`config.mk`:
```
export PLATFORM = ihp-sg13g2
export DESIGN_NAME = vga_mem_arb
export DESIGN_NICKNAME = d
export VERILOG_FILES = /design/src/rtl/vga_arb_pkg.sv /design/src/rtl/vga_mem_arb.sv
export SDC_FILE = /design/constraint.sdc
export NUM_CORES = 1
export LEC_CHECK = 0
export ABC_AREA = 1
export BUFFER_PORTS_ARGS = -buffer_cell sg13g2_buf_2
export CORE_AREA = 18 18 81 84
export CTS_CLUSTER_DIAMETER = 30
export CTS_CLUSTER_SIZE = 6
export DETAILED_ROUTE_END_ITERATION = 10
export DIE_AREA = 0 0 99 102
export SETUP_SLACK_MARGIN = 0.1
export SLEW_MARGIN = 20
export SYNTH_ARGS = -nofsm -noshare
export SYNTH_HDL_FRONTEND = slang
export SYNTH_SLANG_ARGS = --single-unit
```
`constraint.sdc`:
```
create_clock -name mem_clk -period 0.8 [get_ports mem_clk]
set_input_delay 0.08 -clock mem_clk [delete_from_list [all_inputs] [get_ports mem_clk]]
set_output_delay 0.08 -clock mem_clk [all_outputs]
set_load 0.005 [all_outputs]
```
`src/rtl/vga_arb_pkg.sv`:
```
`default_nettype none
// ============================================================================
//  Module      : vga_arb_pkg
//  Description : Shared encodings for the VGA memory-cycle arbiter: arbiter
//                state values and memory-owner codes.
//  Revision    : 1.0  initial release
// ============================================================================
package vga_arb_pkg;

    // Arbiter states; values chosen so the state doubles as the owner code
    typedef enum logic [1:0] {
        IDLE  = 2'd0,
        G_CRT = 2'd1,
        G_WR  = 2'd2,
        G_RD  = 2'd3
    } arb_state_t;

    // Memory-owner codes presented on mem_owner
    localparam logic [1:0] OWNER_NONE = 2'd0;
    localparam logic [1:0] OWNER_CRT  = 2'd1;
    localparam logic [1:0] OWNER_WR   = 2'd2;
    localparam logic [1:0] OWNER_RD   = 2'd3;

endpackage : vga_arb_pkg
`default_nettype wire

```
`src/rtl/vga_mem_arb.sv`:
```
`default_nettype none
// ============================================================================
//  Module      : vga_mem_arb
//  Description : Memory-cycle arbiter sharing the SVGA memory port between CRT
//                refresh fetch, CPU write FIFO drain and CPU read. One-hot
//                grants decoded from registered state, bounded write bursts,
//                and a starvation / FIFO-full boost for CPU writes.
//  Revision    : 1.0  initial release
// ============================================================================
module vga_mem_arb
    import vga_arb_pkg::*;
#(
    parameter int WR_MAX_BURST = 4,   // beats per CPU write grant (1..15)
    parameter int STARVE_LIMIT = 8    // cycles of write starvation before boost (1..255)
) (
    input  logic       mem_clk,
    input  logic       hreset,
    input  logic       crt_req,
    input  logic       cpu_wr_req,
    input  logic       cpu_rd_req,
    input  logic       m_cpu_ff_full,
    input  logic       svga_ack,
    output logic       crt_gnt,
    output logic       cpu_wr_gnt,
    output logic       cpu_rd_gnt,
    output logic [1:0] mem_owner,
    output logic       wr_boost
);

    // Last beat index of a write burst; beat_cnt+1 == WR_MAX_BURST <=> beat_cnt == this
    localparam logic [3:0] c_BEAT_LAST    = 4'(WR_MAX_BURST - 1);
    localparam logic [7:0] c_STARVE_LIMIT = 8'(STARVE_LIMIT);

    arb_state_t r_state;
    logic [3:0] r_beat_cnt;
    logic [7:0] r_starve_cnt;
    logic       r_wr_boost;

    logic       w_boost;
    arb_state_t w_idle_next;
    logic       w_enter_wr;
    logic       w_wr_exit;

    // Priority decision taken while the port is idle: boost > CRT > read > write
    function automatic arb_state_t idle_decide(
        input logic boost,
        input logic crt,
        input logic rd,
        input logic wr
    );
        arb_state_t nxt;
        nxt = IDLE;
        if (boost)    nxt = G_WR;
        else if (crt) nxt = G_CRT;
        else if (rd)  nxt = G_RD;
        else if (wr)  nxt = G_WR;
        return nxt;
    endfunction

    // Boost request, idle decision and write-burst termination conditions
    always_comb begin
        w_boost     = cpu_wr_req & (m_cpu_ff_full | (r_starve_cnt == c_STARVE_LIMIT));
        w_idle_next = idle_decide(w_boost, crt_req, cpu_rd_req, cpu_wr_req);
        w_enter_wr  = (r_state == IDLE) && (w_idle_next == G_WR);
        // CRT may only cut a non-boosted burst, and only at a beat boundary
        w_wr_exit   = ~cpu_wr_req
                    | (svga_ack & (r_beat_cnt == c_BEAT_LAST))
                    | (svga_ack & crt_req & ~r_wr_boost);
    end

    // Arbiter FSM with write-beat counter and boost flag; every release goes via IDLE
    always_ff @(posedge mem_clk or posedge hreset) begin
        if (hreset) begin
            r_state    <= IDLE;
            r_beat_cnt <= 4'd0;
            r_wr_boost <= 1'b0;
        end else begin
            case (r_state)
                IDLE: begin
                    r_state    <= w_idle_next;
                    r_wr_boost <= w_boost;
                    r_beat_cnt <= 4'd0;
                end
                G_CRT: begin
                    if (!crt_req) r_state <= IDLE;
                end
                G_RD: begin
                    if (svga_ack || !cpu_rd_req) r_state <= IDLE;
                end
                G_WR: begin
                    if (w_wr_exit) begin
                        r_state    <= IDLE;
                        r_beat_cnt <= 4'd0;
                        r_wr_boost <= 1'b0;
                    end else if (svga_ack) begin
                        r_beat_cnt <= r_beat_cnt + 4'd1;
                    end
                end
                default: begin
                    r_state    <= IDLE;
                    r_beat_cnt <= 4'd0;
                    r_wr_boost <= 1'b0;
                end
            endcase
        end
    end

    // Starvation counter: counts waiting cycles of a pending write, saturating
    always_ff @(posedge mem_clk or posedge hreset) begin
        if (hreset) begin
            r_starve_cnt <= 8'd0;
        end else if (!cpu_wr_req || w_enter_wr) begin
            r_starve_cnt <= 8'd0;
        end else if ((r_state != G_WR) && (r_starve_cnt < c_STARVE_LIMIT)) begin
            r_starve_cnt <= r_starve_cnt + 8'd1;
        end
    end

    // Grants and owner code decoded from registered state only
    always_comb begin
        crt_gnt    = (r_state == G_CRT);
        cpu_wr_gnt = (r_state == G_WR);
        cpu_rd_gnt = (r_state == G_RD);
        wr_boost   = r_wr_boost;
        case (r_state)
            G_CRT:   mem_owner = OWNER_CRT;
            G_WR:    mem_owner = OWNER_WR;
            G_RD:    mem_owner = OWNER_RD;
            default: mem_owner = OWNER_NONE;
        endcase
    end

endmodule : vga_mem_arb
`default_nettype wire

```
`ihp-sg13g2_excerpts/config.mk`:
```
# Some lines of ihp-sg13g2/config.mk
# The design's config.mk overrides what is set with ?=.
export DONT_USE_CELLS += \
sg13g2_lgcp_1 \
sg13g2_sighold \
sg13g2_slgcp_1 \
sg13g2_dfrbp_2
export IO_PLACER_V ?= Metal2
export IO_PLACER_H ?= Metal3
export MIN_ROUTING_LAYER    ?= Metal2
export MAX_ROUTING_LAYER    ?= Metal5
```
`ihp-sg13g2_excerpts/tech.lef`:
```
# Some lines of ihp-sg13g2/lef/sg13g2_tech.lef
LAYER Metal1
  TYPE ROUTING ;
  DIRECTION HORIZONTAL ;
  PITCH 0.42 ;
  WIDTH 0.16 ;
END Metal1
LAYER Metal2
  TYPE ROUTING ;
  DIRECTION VERTICAL ;
  PITCH 0.48 ;
  WIDTH 0.20 ;
END Metal2
LAYER Metal3
  TYPE ROUTING ;
  DIRECTION HORIZONTAL ;
  PITCH 0.42 ;
  WIDTH 0.20 ;
END Metal3
LAYER Metal4
  TYPE ROUTING ;
  DIRECTION VERTICAL ;
  PITCH 0.48 ;
  WIDTH 0.20 ;
END Metal4
LAYER Metal5
  TYPE ROUTING ;
  DIRECTION HORIZONTAL ;
  PITCH 0.42 ;
  WIDTH 0.20 ;
END Metal5
# Some lines of ihp-sg13g2/lef/sg13g2_stdcell.lef
SITE CoreSite
  CLASS CORE ;
  SIZE 0.48 BY 3.78 ;
END CoreSite
```
`ihp-sg13g2_excerpts/setRC.tcl`:
```
# Some lines of ihp-sg13g2/setRC.tcl
# Resistance in kohm and capacitance in pF, per um of wire. Final timing uses extracted values instead.
set_layer_rc -layer Metal2 -resistance 2.53519E-03 -capacitance 1.69121E-04
set_layer_rc -layer Metal3 -resistance 1.54329E-03 -capacitance 1.82832E-04
set_layer_rc -layer Metal4 -resistance 6.31424E-04 -capacitance 1.66454E-04
set_layer_rc -layer Metal5 -resistance 6.84051E-04 -capacitance 8.57431E-05
set_wire_rc -signal -resistance 2.07259E-03 -capacitance 1.73072E-04
set_wire_rc -clock -resistance 2.48603E-03 -capacitance 1.44812E-04
```
`ihp-sg13g2_excerpts/cells.lib`:
```
/* Parts of the Liberty data used for synthesis and timing (excerpt, values as in the source). It
   holds, for a selection of cell families, the type with the most instances after synthesis (run
   1). Some cells of the worst setup path after synthesis (run 1) are included. Some of that path's
   arcs have their delay table, with only the index points near the path's slews and loads. The
   other tables are samples, cut to their first index points. Everything else is left out. */
/* ihp-sg13g2/lib/sg13g2_stdcell_typ_1p20V_25C.lib */
library (sg13g2_stdcell_typ_1p20V_25C) {
  delay_model : table_lookup;
  capacitive_load_unit (1,pf);
  leakage_power_unit : "1pW";
  time_unit : "1ns";
  voltage_unit : "1V";
  nom_temperature : 25;
  nom_voltage : 1.2;
  operating_conditions (sg13g2_stdcell_typ_1p20V_25C) {
    process : 1;
    temperature : 25;
    voltage : 1.2;
  }
  lu_table_template (TIMING_DELAY_7x7ds1) {
    variable_1 : input_net_transition;
    variable_2 : total_output_net_capacitance;
  }
  power_lut_template (passive_POWER_7x1ds1) {
    variable_1 : input_transition_time;
  }
  cell (sg13g2_and2_2) {
    area : 10.8864;
    pin (X) {
      direction : "output";
      function : "(A*B)";
      timing () {
        related_pin : "A";
        timing_sense : positive_unate;
        timing_type : combinational;
        cell_rise (TIMING_DELAY_7x7ds1) {
          index_1 ("0.0186, 0.0966");
          index_2 ("0.001, 0.0468, 0.078");
          values ( \
            "0.0820807, 0.159907, 0.203916", \
            "0.118442, 0.19711, 0.241118" \
          );
        }
      }
    }
    pin (A) {
      direction : "input";
      capacitance : 0.00253864;
      rise_capacitance : 0.00254264;
      fall_capacitance : 0.00253463;
    }
    pin (B) {
      direction : "input";
      capacitance : 0.00255322;
      rise_capacitance : 0.00261141;
      fall_capacitance : 0.00249503;
    }
  }
  cell (sg13g2_dfrbpq_1) {
    area : 48.9888;
    cell_leakage_power : 510.516;
    pin (Q) {
      direction : "output";
      function : "IQ";
      timing () {
        related_pin : "CLK";
        timing_sense : non_unate;
        timing_type : rising_edge;
        cell_rise (TIMING_DELAY_7x7ds1) {
          index_1 ("0.0186, 0.0966");
          index_2 ("0.001, 0.0234, 0.039");
          values ( \
            "0.156312, 0.221556, 0.264872", \
            "0.193883, 0.259702, 0.303134" \
          );
        }
      }
    }
    pin (CLK) {
      direction : "input";
      capacitance : 0.00276968;
      rise_capacitance : 0.00296935;
      fall_capacitance : 0.00253673;
      internal_power () {
        rise_power (passive_POWER_7x1ds1) {
          index_1 ("0.0186, 0.0966");
          values ( \
            "0.0110468, 0.0106605" \
          );
        }
      }
    }
    pin (D) {
      direction : "input";
      capacitance : 0.00141962;
      rise_capacitance : 0.00140953;
      fall_capacitance : 0.00142972;
    }
    pin (RESET_B) {
      direction : "input";
      capacitance : 0.00508666;
      rise_capacitance : 0.00509659;
      fall_capacitance : 0.00507838;
    }
    ff (IQ,IQN) {
      clear : "RESET_B'";
      clocked_on : "CLK";
      next_state : "D";
    }
  }
  cell (sg13g2_inv_1) {
    area : 5.4432;
    cell_leakage_power : 63.0032;
    pin (Y) {
      direction : "output";
      function : "!(A)";
    }
    pin (A) {
      direction : "input";
      capacitance : 0.00286745;
      rise_capacitance : 0.0029192;
      fall_capacitance : 0.00281571;
    }
  }
  cell (sg13g2_inv_4) {
    area : 10.8864;
    pin (Y) {
      direction : "output";
      function : "!(A)";
      timing () {
        related_pin : "A";
        timing_sense : negative_unate;
        timing_type : combinational;
        cell_fall (TIMING_DELAY_7x7ds1) {
          index_1 ("0.0186, 0.0966, 0.174");
          index_2 ("0.001, 0.0936");
          values ( \
            "0.0162646, 0.0721143", \
            "0.0319803, 0.117677", \
            "0.0399339, 0.151627" \
          );
        }
      }
    }
    pin (A) {
      direction : "input";
      capacitance : 0.0112211;
      rise_capacitance : 0.0114223;
      fall_capacitance : 0.0110198;
    }
  }
  cell (sg13g2_nand2_1) {
    area : 7.2576;
    cell_leakage_power : 81.2456;
    pin (Y) {
      direction : "output";
      function : "!(A*B)";
    }
    pin (A) {
      direction : "input";
      capacitance : 0.00288593;
      rise_capacitance : 0.00292764;
      fall_capacitance : 0.00284422;
    }
    pin (B) {
      direction : "input";
      capacitance : 0.00297812;
      rise_capacitance : 0.00309603;
      fall_capacitance : 0.0028602;
    }
  }
  cell (sg13g2_nand2_2) {
    area : 10.8864;
    pin (Y) {
      direction : "output";
      function : "!(A*B)";
      timing () {
        related_pin : "A";
        timing_sense : negative_unate;
        timing_type : combinational;
        cell_rise (TIMING_DELAY_7x7ds1) {
          index_1 ("0.0186, 0.0966");
          index_2 ("0.001, 0.0468, 0.078");
          values ( \
            "0.0204448, 0.0866931, 0.130066", \
            "0.0389719, 0.129352, 0.17423" \
          );
        }
        cell_fall (TIMING_DELAY_7x7ds1) {
          index_1 ("0.0186, 0.0966, 0.174");
          index_2 ("0.001, 0.0468, 0.078");
          values ( \
            "0.027759, 0.128487, 0.194985", \
            "0.0486642, 0.169885, 0.237191", \
            "0.0604594, 0.205843, 0.277278" \
          );
        }
      }
    }
    pin (A) {
      direction : "input";
      capacitance : 0.00559162;
      rise_capacitance : 0.00568422;
      fall_capacitance : 0.00549903;
    }
    pin (B) {
      direction : "input";
      capacitance : 0.00571313;
      rise_capacitance : 0.00595231;
      fall_capacitance : 0.00547395;
    }
  }
  cell (sg13g2_nor2_1) {
    area : 7.2576;
    cell_leakage_power : 82.9235;
    pin (Y) {
      direction : "output";
      function : "!(A+B)";
    }
    pin (A) {
      direction : "input";
      capacitance : 0.00304068;
      rise_capacitance : 0.00301218;
      fall_capacitance : 0.00306918;
    }
    pin (B) {
      direction : "input";
      capacitance : 0.00291906;
      rise_capacitance : 0.00299277;
      fall_capacitance : 0.00284534;
    }
  }
  cell (sg13g2_nor2_2) {
    area : 10.8864;
    pin (Y) {
      direction : "output";
      function : "!(A+B)";
      timing () {
        related_pin : "B";
        timing_sense : negative_unate;
        timing_type : combinational;
        cell_rise (TIMING_DELAY_7x7ds1) {
          index_1 ("0.0186, 0.0966");
          index_2 ("0.001, 0.0234");
          values ( \
            "0.0310609, 0.0993172", \
            "0.0515849, 0.133242" \
          );
        }
      }
    }
    pin (A) {
      direction : "input";
      capacitance : 0.00580332;
      rise_capacitance : 0.0057576;
      fall_capacitance : 0.00584904;
    }
    pin (B) {
      direction : "input";
      capacitance : 0.00560432;
      rise_capacitance : 0.00575112;
      fall_capacitance : 0.00545751;
    }
  }
  cell (sg13g2_nor3_2) {
    area : 16.3296;
    pin (Y) {
      direction : "output";
      function : "!(A+B+C)";
      timing () {
        related_pin : "A";
        timing_sense : negative_unate;
        timing_type : combinational;
        cell_rise (TIMING_DELAY_7x7ds1) {
          index_1 ("0.0186, 0.0966, 0.174");
          index_2 ("0.001, 0.0468");
          values ( \
            "0.0698204, 0.274513", \
            "0.0948904, 0.301871", \
            "0.109775, 0.323608" \
          );
        }
      }
    }
    pin (A) {
      direction : "input";
      capacitance : 0.00575969;
      rise_capacitance : 0.00569391;
      fall_capacitance : 0.00582547;
    }
    pin (B) {
      direction : "input";
      capacitance : 0.0057518;
      rise_capacitance : 0.00575015;
      fall_capacitance : 0.00575344;
    }
    pin (C) {
      direction : "input";
      capacitance : 0.00557185;
      rise_capacitance : 0.00574315;
      fall_capacitance : 0.00540054;
    }
  }
  cell (sg13g2_o21ai_1) {
    area : 9.072;
    cell_leakage_power : 126.64;
    pin (Y) {
      direction : "output";
      function : "!((A1+A2)*B1)";
    }
    pin (A1) {
      direction : "input";
      capacitance : 0.00337155;
      rise_capacitance : 0.00346418;
      fall_capacitance : 0.00327892;
    }
    pin (A2) {
      direction : "input";
      capacitance : 0.0033406;
      rise_capacitance : 0.00352754;
      fall_capacitance : 0.00315366;
    }
    pin (B1) {
      direction : "input";
      capacitance : 0.00320963;
      rise_capacitance : 0.00329962;
      fall_capacitance : 0.00311964;
    }
  }
}
```
# Use of the excerpt's cells after synthesis (run 1)
# cell n area_um2
set synth_cell_usage {}
lappend synth_cell_usage {inv_1 17 92.5}
lappend synth_cell_usage {dfrbpq_1 15 734.8}
lappend synth_cell_usage {nand2_1 11 79.8}
lappend synth_cell_usage {nor2_1 11 79.8}
lappend synth_cell_usage {nand2_2 8 87.1}
lappend synth_cell_usage {o21ai_1 6 54.4}
lappend synth_cell_usage {nor3_2 3 49.0}
lappend synth_cell_usage {inv_4 3 32.7}
lappend synth_cell_usage {nor2_2 3 32.7}
lappend synth_cell_usage {and2_2 1 10.9}
lappend synth_cell_usage {{types not in the excerpt (7)} 24 237.7}
lappend synth_cell_usage {{all cells} 102 1491.4}

# Slew, load and delay along the worst setup path after synthesis (run 1)
# OpenSTA, ideal clock, no wires.
dict set report synth_launch {
  kind {register -> register}
  launch_clock_arrival_ns 0.0000
}
# cell pins edge_in_out input_slew_ns fanout output_load_pF cell_delay_ns out_arrival_ns
set synth_arcs {}
lappend synth_arcs {dfrbpq_1 CLK->Q rise->rise 0.0000 5 0.0255 0.2184 0.2184}
lappend synth_arcs {inv_4 A->Y rise->fall 0.1116 2 0.0086 0.0410 0.2593}
lappend synth_arcs {nor2_2 B->Y fall->rise 0.0279 2 0.0075 0.0539 0.3132}
lappend synth_arcs {and2_2 A->X rise->rise 0.0542 2 0.0088 0.1120 0.4252}
lappend synth_arcs {nand2_2 A->Y rise->fall 0.0379 2 0.0084 0.0499 0.4751}
lappend synth_arcs {nand2_2 A->Y fall->rise 0.0405 4 0.0204 0.0566 0.5317}
lappend synth_arcs {inv_4 A->Y rise->fall 0.0589 4 0.0144 0.0347 0.5664}
lappend synth_arcs {nand2_2 A->Y fall->rise 0.0240 2 0.0144 0.0415 0.6079}
lappend synth_arcs {inv_4 A->Y rise->fall 0.0556 3 0.0170 0.0358 0.6437}
lappend synth_arcs {nor3_2 A->Y fall->rise 0.0253 1 0.0014 0.0738 0.7175}
dict set report synth_path_end {
  t_arrival_ns 0.7175
  required_time_ns 0.6748
  setup_slack_ns -0.0427
}

==> impl_metrics.py, run 1 <==
metrics = {
    "place": {
        "dp.final_hpwl_um": 1900,
        "dp_cells": 132,
        "globalplace.congestion": 0.530,
        "place_area_sq_mm": 0.00175,
        "portBuffers": 12,
        "place_ws_ns": -0.0948,
    },
    "routing": {
        "via_count": 761,
        "dr.pass1.iters": 4,
        "final_antenna_net_count": 0,
        "totalWireLength_um": 2770,
        "drc": 0,
        "viasPerCell": 4.94,
        "wl_per_cell_um": 18.0,
        "drt-initial-drc-count": 50,
    },
    "status": {
        "violations": "setup timing",
        "status": "finished with violations",
    },
    "min_path": {
        "worst_hold_path.endpoint": "r_state[1]",
        "hp-class": "input pin to flip-flop",
        "hold_depth": 3,
        "min-delay-start": "cpu_rd_req",
    },
    "global_route": {
        "grt_antenna_before_repair": 0,
        "grt_max_degree": 9,
        "track_usage": 0.0411,
        "overflow": 0,
        "grt_pass1_vias": 789,
        "grt_pass1_wl_um": 4600,
    },
    "clocking": {
        "cts_tree": "done",
        "cts_sinks": 15,
        "h-tree-depth": 2,
        "clockBufferDepth": 2,
        "cts_root_buf": "buf_2",
        "clock_latency_ns": 0.19,
        "clk_pin_slew_ns": 0.05,
        "cts_buffers": 5,
        "postCtsHoldBufs": 0,
    },
    "setup_path": {
        "path_cells": "inv_4 -> nor2_2 -> and2_2 -> nand3_1 -> buf_1 -> nand2_2 -> inv_4 -> nor3_2",
        "r2r_end": "r_beat_cnt[2]",
        "r2r_slack_ns": -0.11,
        "crit_type": "flip-flop to flip-flop",
        "worstPathMaxFanout": 3,
        "reg2reg_depth": 8,
        "rr_startpoint": "r_state[1]",
        "cp_slowest_cell": "dfrbpq_2",
        "arrival_ns": 0.97,
        "required_ns": 0.86,
        "max_stage_delay_ns": 0.20,
        "critical_path.endpoint_type": "flip-flop",
        "worstSetupStartpointType": "flip-flop",
        "path_common_cell": "inv_4",
    },
    "yosys": {
        "ys_top_cells_by_count": "17 x inv_1, 15 x dfrbpq_1, 11 x nand2_1, 11 x nor2_1, 10 x nor2b_1",
        "yosysMostFrequentCell": "inv_1",
        "ys_seq_area_frac": 0.493,
        "synth_area_sq_mm": 0.00149,
        "yosysUniqueCellTypes": 17,
        "yosys_warnings": 1,
        "yosysTopAreaCell": "dfrbpq_1",
        "synth_top_area_share": 0.493,
        "syn_area_per_cell_sq_um": 14.6,
        "synth_nets": 109,
        "ys.flop_type": "dfrbpq_1",
        "synth_area_leaders": "dfrbpq_1 49%, inv_1 6.2%, nor2b_1 6.1%",
        "syn-instance-count": 102,
        "yosys_register_bits": 15,
    },
    "timing": {
        "finalCriticalPeriod_ns": 0.907,
        "drv_fanout": 0,
        "rsz0062_at_grt": "true",
        "post-route-period-util": 1.13,
        "worst_slew_pin_slew_ns": 0.186,
        "finClkSkew_ns": 0.0108,
        "hold_violations": 0,
        "slew_headroom": 0.926,
        "setup-violations-final": 17,
        "maxSlewViolCount": 0,
        "fmaxAchievable_mhz": 1100,
        "setup_ws_ns": -0.107,
    },
    "floorplanning": {
        "coreArea_sq_mm": 0.00401,
        "initial_core_util": 0.372,
        "tap_cells": 0,
        "ios": 13,
        "die_area_sq_mm": 0.0101,
        "die_h_um": 102,
        "die_w_um": 99,
        "rows": 17,
    },
    "power": {
        "pwr_density_cell_mw_per_mm2": 1330,
        "leakagePower_uw": 0.133,
        "peakVddDrop_uv": 7850,
    },
    "layout": {
        "final_area_sq_mm": 0.00207,
        "final_nets": 160,
        "drive_above_1_share": 0.442,
        "antenna_cells": 0,
        "areaGrowthSynthToFinish_pct": 38.7,
        "fin_cells": 154,
        "utilization": 0.516,
    },
    "flow_run": {
        "cap_violations": 0,
    },
}
[worst max-delay path: cells and delay by family (launching register included)]
kind	cells	cell delay (ns)
buffers and inverters	3	0.17
and+or+nand+nor	5	0.42
DFF	1	0.20
[logic make-up (layout without fill, tap and decap cells)]
kind of cell,after synthesis,count (layout),synth area share
AND/OR/NAND/NOR,55,55,0.339
flip-flops,15,15,0.493
AO/OA/AOI/OAI,9,9,0.0547
buffers and inverters,20,72,0.0839
XOR/XNOR,3,3,0.0292
[where the power goes]
part	switching (uW)	internal [uW]
logic	500	589
registers	83.2	1250
clock network	175	155
[final cells by class]
cell class	instances	area, sq um
clock inverter	1	5.44
timing repair buffer	44	430
multi-input combinational	67	689
clock buffer	7	59.9
inverter	20	134
fill	242	1940
sequential	15	749
[cell usage in the layout (no fill, tap or decap), drive strengths merged]
cell type and n:
a21oi 3, nand4 2, and2 1, nor3 5
nor2 14, nand2b 1, dfrbpq 15, nand2 19
nor2b 10, xnor2 3, nand3 3, buf 51
inv 21, o21ai 6
[stage by stage]
stage          total power, uW  setup TNS, ns  hold WS, ns
2_1_floorplan             1830              0        0.198
3_3_place_gp              2100         -0.533        0.277
5_1_grt                   2920          -2.43        0.145
6_report                  2750          -1.02        0.139
3_5_place_dp              2120         -0.875        0.278
4_1_cts                   2540         -0.714        0.120
[registers in the layout, summed over array words and instances, names as in the netlist]
name,cells
r_beat_cnt,4
r_starve_cnt,8
r_state,2
wr_boost,1
[routing by layer]
layer	up-vias	GRT usage	wire length, um
Metal5	-	0	0
Metal4	0	0	63
Metal3	14	0.0587	988
Metal2	321	0.111	1720
Metal1	426	-	-
[timing repair]
action | 4_1_cts | 5_1_grt
setup buffers | 9 | 5
pin swaps | 9 | 3
gates resized for setup | 19 | 10
setup endpoints to repair | 17 | 19
hold endpoints to repair | 0 | 0
[worst max-delay path by stage]
| stage | from | depth (start not counted) | slack (ns) | to |
|---|---|---|---|---|
| after floorplan | r_state[1] | 9 | 0.0005 | wr_boost |
| after global placement | r_starve_cnt[6] | 10 | -0.06 | r_starve_cnt[4] |
| after detailed placement | r_starve_cnt[6] | 10 | -0.09 | r_starve_cnt[2] |
| after CTS | r_starve_cnt[7] | 10 | -0.06 | r_starve_cnt[2] |
| after global routing | r_starve_cnt[5] | 10 | -0.17 | r_starve_cnt[4] |
| final | r_state[1] | 8 | -0.11 | r_beat_cnt[2] |
Note: power is estimated with default switching activity, not from simulation.
==> inputs of run 2 (changes only) <==
--- a/config.mk
+++ b/config.mk
@@ -12,6 +12,7 @@
 export CTS_CLUSTER_SIZE = 6
 export DETAILED_ROUTE_END_ITERATION = 10
 export DIE_AREA = 0 0 99 102
+export REMOVE_ABC_BUFFERS = 1
 export SETUP_SLACK_MARGIN = 0.1
 export SLEW_MARGIN = 20
 export SYNTH_ARGS = -nofsm -noshare
==> constraint.sdc (replaced) <==
create_clock -name mem_clk -period 0.8 [get_ports mem_clk]
set_input_delay 0.08 -clock mem_clk [delete_from_list [all_inputs] [get_ports mem_clk]]
set_output_delay 0.08 -clock mem_clk [all_outputs]
set_load 0.1 [all_outputs]
==> run 2 against run 1 <==
- the flow still finishes with violations (setup timing)
- via count is 1.6% lower
- global-route usage is 0.13 points higher
- clock skew is 0.0050 ns lower
==> impl_metrics.py, run 2 (synthesized netlist as in run 1, its figures left out) <==
metrics = {
    "status": {
        "status": "finished with violations",
        "violations": "setup timing",
    },
    "setup_path": {
        "max_stage_delay_ns": 0.21,
        "cp_slowest_cell": "dfrbpq_2",
        "r2r_slack_ns": -0.07,
        "worstPathMaxFanout": 4,
        "r2r_end": "r_beat_cnt[1]",
        "rr_startpoint": "r_state[1]",
        "critPathTopFamily": "simple AND/OR/NAND/NOR gates",
        "reg2reg_depth": 9,
        "critical_path.endpoint_type": "flip-flop",
        "required_ns": 0.85,
        "path_cells": "inv_4 -> nor2_2 -> and2_2 -> nand2_2 -> nand2_2 -> inv_4 -> nand2_2 -> inv_4 -> nor3_2",
        "crit_type": "flip-flop to flip-flop",
        "arrival_ns": 0.92,
        "worstSetupStartpointType": "flip-flop",
        "critical_path_buf_inv_count": 3,
    },
    "timing": {
        "setup-violations-final": 16,
        "whs_ns": 0.114,
        "maxSlewViolCount": 0,
        "finClkSkew_ns": 0.00586,
        "drv_fanout": 0,
        "slew_headroom": 0.937,
        "rsz0062_at_grt": "true",
        "fmaxAchievable_mhz": 1150,
        "setup_ws_ns": -0.0682,
        "hold_violations": 0,
        "post-route-period-util": 1.09,
        "finalCriticalPeriod_ns": 0.868,
        "worst_slew_pin_slew_ns": 0.158,
    },
    "global_route": {
        "grt_pass1_wl_um": 4490,
        "grt_max_degree": 9,
        "grt_antenna_before_repair": 0,
        "overflow": 0,
        "grt_pass1_vias": 794,
        "track_usage": 0.0423,
    },
    "floorplanning": {
        "die_w_um": 99,
        "die_h_um": 102,
        "coreArea_sq_mm": 0.00401,
        "ios": 13,
        "rows": 17,
        "die_area_sq_mm": 0.0101,
        "initial_core_util": 0.372,
        "tap_cells": 0,
    },
    "routing": {
        "totalWireLength_um": 2700,
        "final_antenna_net_count": 0,
        "drt-initial-drc-count": 22,
        "viasPerCell": 4.96,
        "wl_per_cell_um": 17.8,
        "via_count": 749,
        "drc": 0,
        "dr.pass1.iters": 4,
    },
    "min_path": {
        "hp-class": "input pin to flip-flop",
        "worst_hold_path.endpoint": "r_state[0]",
        "hold_depth": 3,
        "min-delay-start": "crt_req",
    },
    "clocking": {
        "clock_latency_ns": 0.18,
        "clockBufferDepth": 2,
        "h-tree-depth": 2,
        "cts_tree": "done",
        "cts_root_buf": "buf_2",
        "cts_sinks": 15,
        "cts_buffers": 5,
        "clk_pin_slew_ns": 0.05,
    },
    "flow_run": {
        "cap_violations": 0,
    },
    "layout": {
        "utilization": 0.538,
        "final_nets": 159,
        "areaGrowthSynthToFinish_pct": 44.5,
        "fill_cells": 222,
        "reg_top3": "r_starve_cnt x8, r_beat_cnt x4, r_state x2",
        "mostFrequentLayoutCells": "23 x buf_1, 18 x buf_2, 16 x nand2_2",
        "regMostFlops": "r_starve_cnt",
        "drive_above_1_share": 0.450,
        "largest_register_ffs": 8,
        "final_common_cell": "buf_1",
        "multi_input_area_sq_um": 689,
        "antenna_cells": 0,
        "seqCellArea_sq_um": 742,
    },
    "place": {
        "portBuffers": 12,
        "globalplace.congestion": 0.450,
        "dp.final_hpwl_um": 2040,
    },
    "power": {
        "pwr_density_cell_mw_per_mm2": 1580,
        "leakagePower_uw": 0.133,
        "peakVddDrop_uv": 9770,
    },
}
## run 2: changes by cell type in the layout (fill, tap and decap cells not counted), sizes merged
cell and delta:
buf -3
## run 2: layer usage
| layer | vias up | routed length, um | global-route usage |
|---|---|---|---|
| Metal1 | 422 | - | - |
| Metal2 | 315 | 1490 | 0.111 |
| Metal3 | 12 | 1110 | 0.0628 |
| Metal4 | 0 | 89 | 0 |
| Metal5 | - | 0 | 0 |
## run 2: worst max path at each step
stage | endpoint | start | slack, ns | cells after the start
after floorplan | r_state[0] | r_state[0] | -0.84 | 4
after global routing | r_starve_cnt[2] | r_starve_cnt[6] | -0.15 | 6
after detailed placement | r_starve_cnt[0] | r_starve_cnt[0] | -0.07 | 10
final | r_beat_cnt[1] | r_state[1] | -0.07 | 9
after CTS | r_beat_cnt[2] | r_state[1] | -0.07 | 9
after global placement | r_starve_cnt[6] | r_starve_cnt[2] | -0.03 | 10
## run 2: through the flow
stage | cells | setup slack [ns] | total power (uW) | setup TNS, ns | instance area [sq um]
finish | 151 | -0.0682 | 3400 | -0.745 | 2160
CTS | 150 | -0.0707 | 3320 | -0.774 | 2080
global route | 151 | -0.150 | 3600 | -2.11 | 2160
global placement | 138 | -0.0310 | 2640 | -0.339 | 1830
floorplan | 102 | -0.843 | 2220 | -8.09 | 1490
detailed placement | 138 | -0.0721 | 2660 | -0.775 | 1830
## run 2: cell type report
class / instances / share of cell area
clock buffer: 5 / 0.0210
clock inverter: 1 / 0.00253
sequential: 15 / 0.344
inverter: 20 / 0.0631
multi-input combinational: 67 / 0.320
timing repair buffer: 43 / 0.249
## run 2: repair_timing
item | CTS | global route
setup buffers | 6 | 1
gates cloned | 0 | 0
hold buffers | 0 | 0
gates resized for setup | 32 | 11
pin swaps | 6 | 8
setup endpoints to repair | 20 | 21
## run 2: worst min-delay path, delay by kind of cell
kind / cells / cell delay, ns
AO/OA/AOI/OAI: 2 / 0.12
buffers and inverters: 1 / 0.07
## run 2: power by group
part | internal [uW] | switching, uW
logic | 821 | 955
registers | 1250 | 83.2
clock network | 127 | 167
total | 2190 | 1210
==> inputs of run 3 (changes only) <==
--- a/config.mk
+++ b/config.mk
@@ -5,13 +5,15 @@
 export SDC_FILE = /design/constraint.sdc
 export NUM_CORES = 1
 export LEC_CHECK = 0
-export ABC_AREA = 1
 export BUFFER_PORTS_ARGS = -buffer_cell sg13g2_buf_2
+export CELL_PAD_IN_SITES_DETAIL_PLACEMENT = 1
+export CELL_PAD_IN_SITES_GLOBAL_PLACEMENT = 1
 export CORE_AREA = 18 18 81 84
 export CTS_CLUSTER_DIAMETER = 30
 export CTS_CLUSTER_SIZE = 6
 export DETAILED_ROUTE_END_ITERATION = 10
 export DIE_AREA = 0 0 99 102
+export PLACE_DENSITY_LB_ADDON = 0.1
 export REMOVE_ABC_BUFFERS = 1
 export SETUP_SLACK_MARGIN = 0.1
 export SLEW_MARGIN = 20
==> run 3 against run 2 <==
- the run still ends with setup timing unresolved
- synthesized area shrank 6.7%
- non-clock buffer count rose by 3
- die area is the same
- setup slack worse by 0.075 ns
- clock power about the same
- count of clock-buffer cells in the layout unchanged
- combinational power up 13%
- core utilization fell by 1.7 points
- design area is 3.2% lower
- sequential power barely moved
- power up 8.2%
- sequential share of layout area up 1.1 points
==> impl_metrics.py, run 3 <==
metrics = {
    "layout": {
        "final_nets": 140,
        "mostFrequentLayoutCells": "28 x buf_1, 13 x buf_2, 12 x dfrbpq_1",
        "fill_cells": 270,
        "reg_top3": "r_starve_cnt x8, r_beat_cnt x4, r_state x2",
        "fin_cells": 132,
        "areaGrowthSynthToFinish_pct": 49.9,
        "largest_register_ffs": 8,
        "final_common_cell": "buf_1",
        "antenna_cells": 0,
        "final_area_sq_mm": 0.00209,
        "regMostFlops": "r_starve_cnt",
        "drive_above_1_share": 0.326,
    },
    "place": {
        "dp.final_hpwl_um": 2170,
        "globalplace.congestion": 0.436,
        "place_ws_ns": -0.148,
        "place_area_sq_mm": 0.00183,
        "portBuffers": 12,
        "dp_cells": 123,
    },
    "yosys": {
        "yosys_warnings": 1,
        "yosysMostFrequentCell": "dfrbpq_1",
        "synth_top_area_share": 0.528,
        "yosysUniqueCellTypes": 23,
        "syn-instance-count": 81,
        "yosys_register_bits": 15,
        "syn_area_per_cell_sq_um": 17.2,
        "synth_area_sq_mm": 0.00139,
        "ys.flop_type": "dfrbpq_1",
        "synth_area_leaders": "dfrbpq_1 53%, and2_1 6.5%, xor2_1 4.2%",
        "yosysTopAreaCell": "dfrbpq_1",
        "ys_seq_area_frac": 0.528,
        "ys_top_cells_by_count": "15 x dfrbpq_1, 10 x and2_1, 7 x nor2_1",
    },
    "min_path": {
        "worst_hold_path.endpoint": "r_state[1]",
        "hp-class": "input pin to flip-flop",
        "min-delay-start": "cpu_wr_req",
        "hold_depth": 3,
    },
    "setup_path": {
        "arrival_ns": 1.01,
        "rr_startpoint": "r_starve_cnt[5]",
        "crit_type": "flip-flop to flip-flop",
        "r2r_end": "r_starve_cnt[0]",
        "r2r_slack_ns": -0.14,
        "worstPathMaxFanout": 4,
        "required_ns": 0.87,
        "critical_path.endpoint_type": "flip-flop",
        "reg2reg_depth": 5,
        "worstSetupStartpointType": "flip-flop",
    },
    "floorplanning": {
        "die_h_um": 102,
        "die_w_um": 99,
        "rows": 17,
        "die_area_sq_mm": 0.0101,
        "initial_core_util": 0.347,
        "coreArea_sq_mm": 0.00401,
        "tap_cells": 0,
        "ios": 13,
    },
    "routing": {
        "wl_per_cell_um": 22.4,
        "drc": 0,
        "dr.pass1.iters": 4,
        "via_count": 696,
        "final_antenna_net_count": 0,
        "viasPerCell": 5.27,
        "totalWireLength_um": 2960,
        "drt-initial-drc-count": 47,
    },
    "global_route": {
        "grt_pass1_vias": 783,
        "grt_max_degree": 9,
        "overflow": 0,
        "track_usage": 0.0454,
        "grt_pass1_wl_um": 4950,
        "grt_antenna_before_repair": 0,
    },
    "timing": {
        "slew_headroom": 0.907,
        "rsz0062_at_grt": "true",
        "post-route-period-util": 1.18,
        "hold_violations": 0,
        "timing.setup.tns_ns": -1.22,
        "finClkSkew_ns": 0.00850,
        "fmaxAchievable_mhz": 1060,
        "drv_fanout": 0,
        "setup-violations-final": 17,
        "worst_slew_pin_slew_ns": 0.232,
        "maxSlewViolCount": 0,
        "setup_ws_ns": -0.143,
        "finalCriticalPeriod_ns": 0.943,
    },
    "clocking": {
        "cts_buffers": 5,
        "clock_latency_ns": 0.18,
        "postCtsHoldBufs": 0,
        "clk_pin_slew_ns": 0.05,
        "cts_root_buf": "buf_2",
        "clockBufferDepth": 2,
        "cts_tree": "done",
        "h-tree-depth": 2,
        "cts_sinks": 15,
    },
    "power": {
        "peakVddDrop_uv": 14400,
        "pwr_density_cell_mw_per_mm2": 1760,
        "leakagePower_uw": 0.126,
        "p_total_uw": 3680,
    },
    "status": {
        "status": "finished with violations",
        "violations": "setup timing",
    },
    "flow_run": {
        "cap_violations": 0,
    },
}
[run 3: cell families (layout without fill, tap and decap cells)]
logic type	after synthesis	count (layout)	synth area share
and+or+nand+nor	38	38	0.250
DFF	15	15	0.528
buffers and inverters	7	58	0.0339
AOI/OAI and AO/OA	13	13	0.102
xor gates and xnor gates	7	7	0.0730
muxes	1	1	0.0130
[run 3: report_power, final]
| part | switching [uW] | internal [uW] |
|---|---|---|
| Combinational | 1040 | 978 |
| Clock | 167 | 127 |
| Sequential | 97.3 | 1260 |
[run 3: per-stage QoR]
step | hold WS [ns] | util
floorplan | 0.179 | -
global placement | 0.330 | 0.455
detailed placement | 0.333 | 0.455
CTS | 0.149 | 0.496
global route | 0.183 | 0.520
finish | 0.160 | 0.520
[run 3: timing repair]
item	CTS	global route
resized for setup	16	18
pin swaps	10	10
setup endpoints to repair	21	21
setup buffers	2	1
[run 3: worst max-delay path by stage]
stage	start	end	slack, ns
6_report	r_starve_cnt[5]	r_starve_cnt[0]	-0.14
3_5_place_dp	r_starve_cnt[5]	r_starve_cnt[3]	-0.15
5_1_grt	r_starve_cnt[5]	r_starve_cnt[2]	-0.20
4_1_cts	r_starve_cnt[3]	r_state[0]	-0.14
3_3_place_gp	r_starve_cnt[5]	r_starve_cnt[3]	-0.15
2_1_floorplan	r_state[0]	crt_gnt	-0.57
[run 3: worst max-delay path: stages (launching register included)]
cell      delay [ns]
dfrbpq_2        0.20
nor4_2          0.16
and3_2          0.19
buf_1           0.08
xor2_1          0.10
and2_1          0.10
[run 3: final cells by class]
class	instances	area [sq um]	share of cell area
multi-input combinational	59	655	0.314
sequential	15	740	0.355
clock buffer	5	45.4	0.0217
clock inverter	1	5.44	0.00261
inverter	6	41.7	0.0200
timing repair buffer	46	599	0.287
[run 3: routing by layer]
metal / track usage / vias to the layer above / wire (um)
Metal1: - / 386 / -
Metal2: 0.126 / 307 / 1920
Metal3: 0.0621 / 3 / 1010
Metal4: 0 / 0 / 25
Metal5: 0 / - / 0
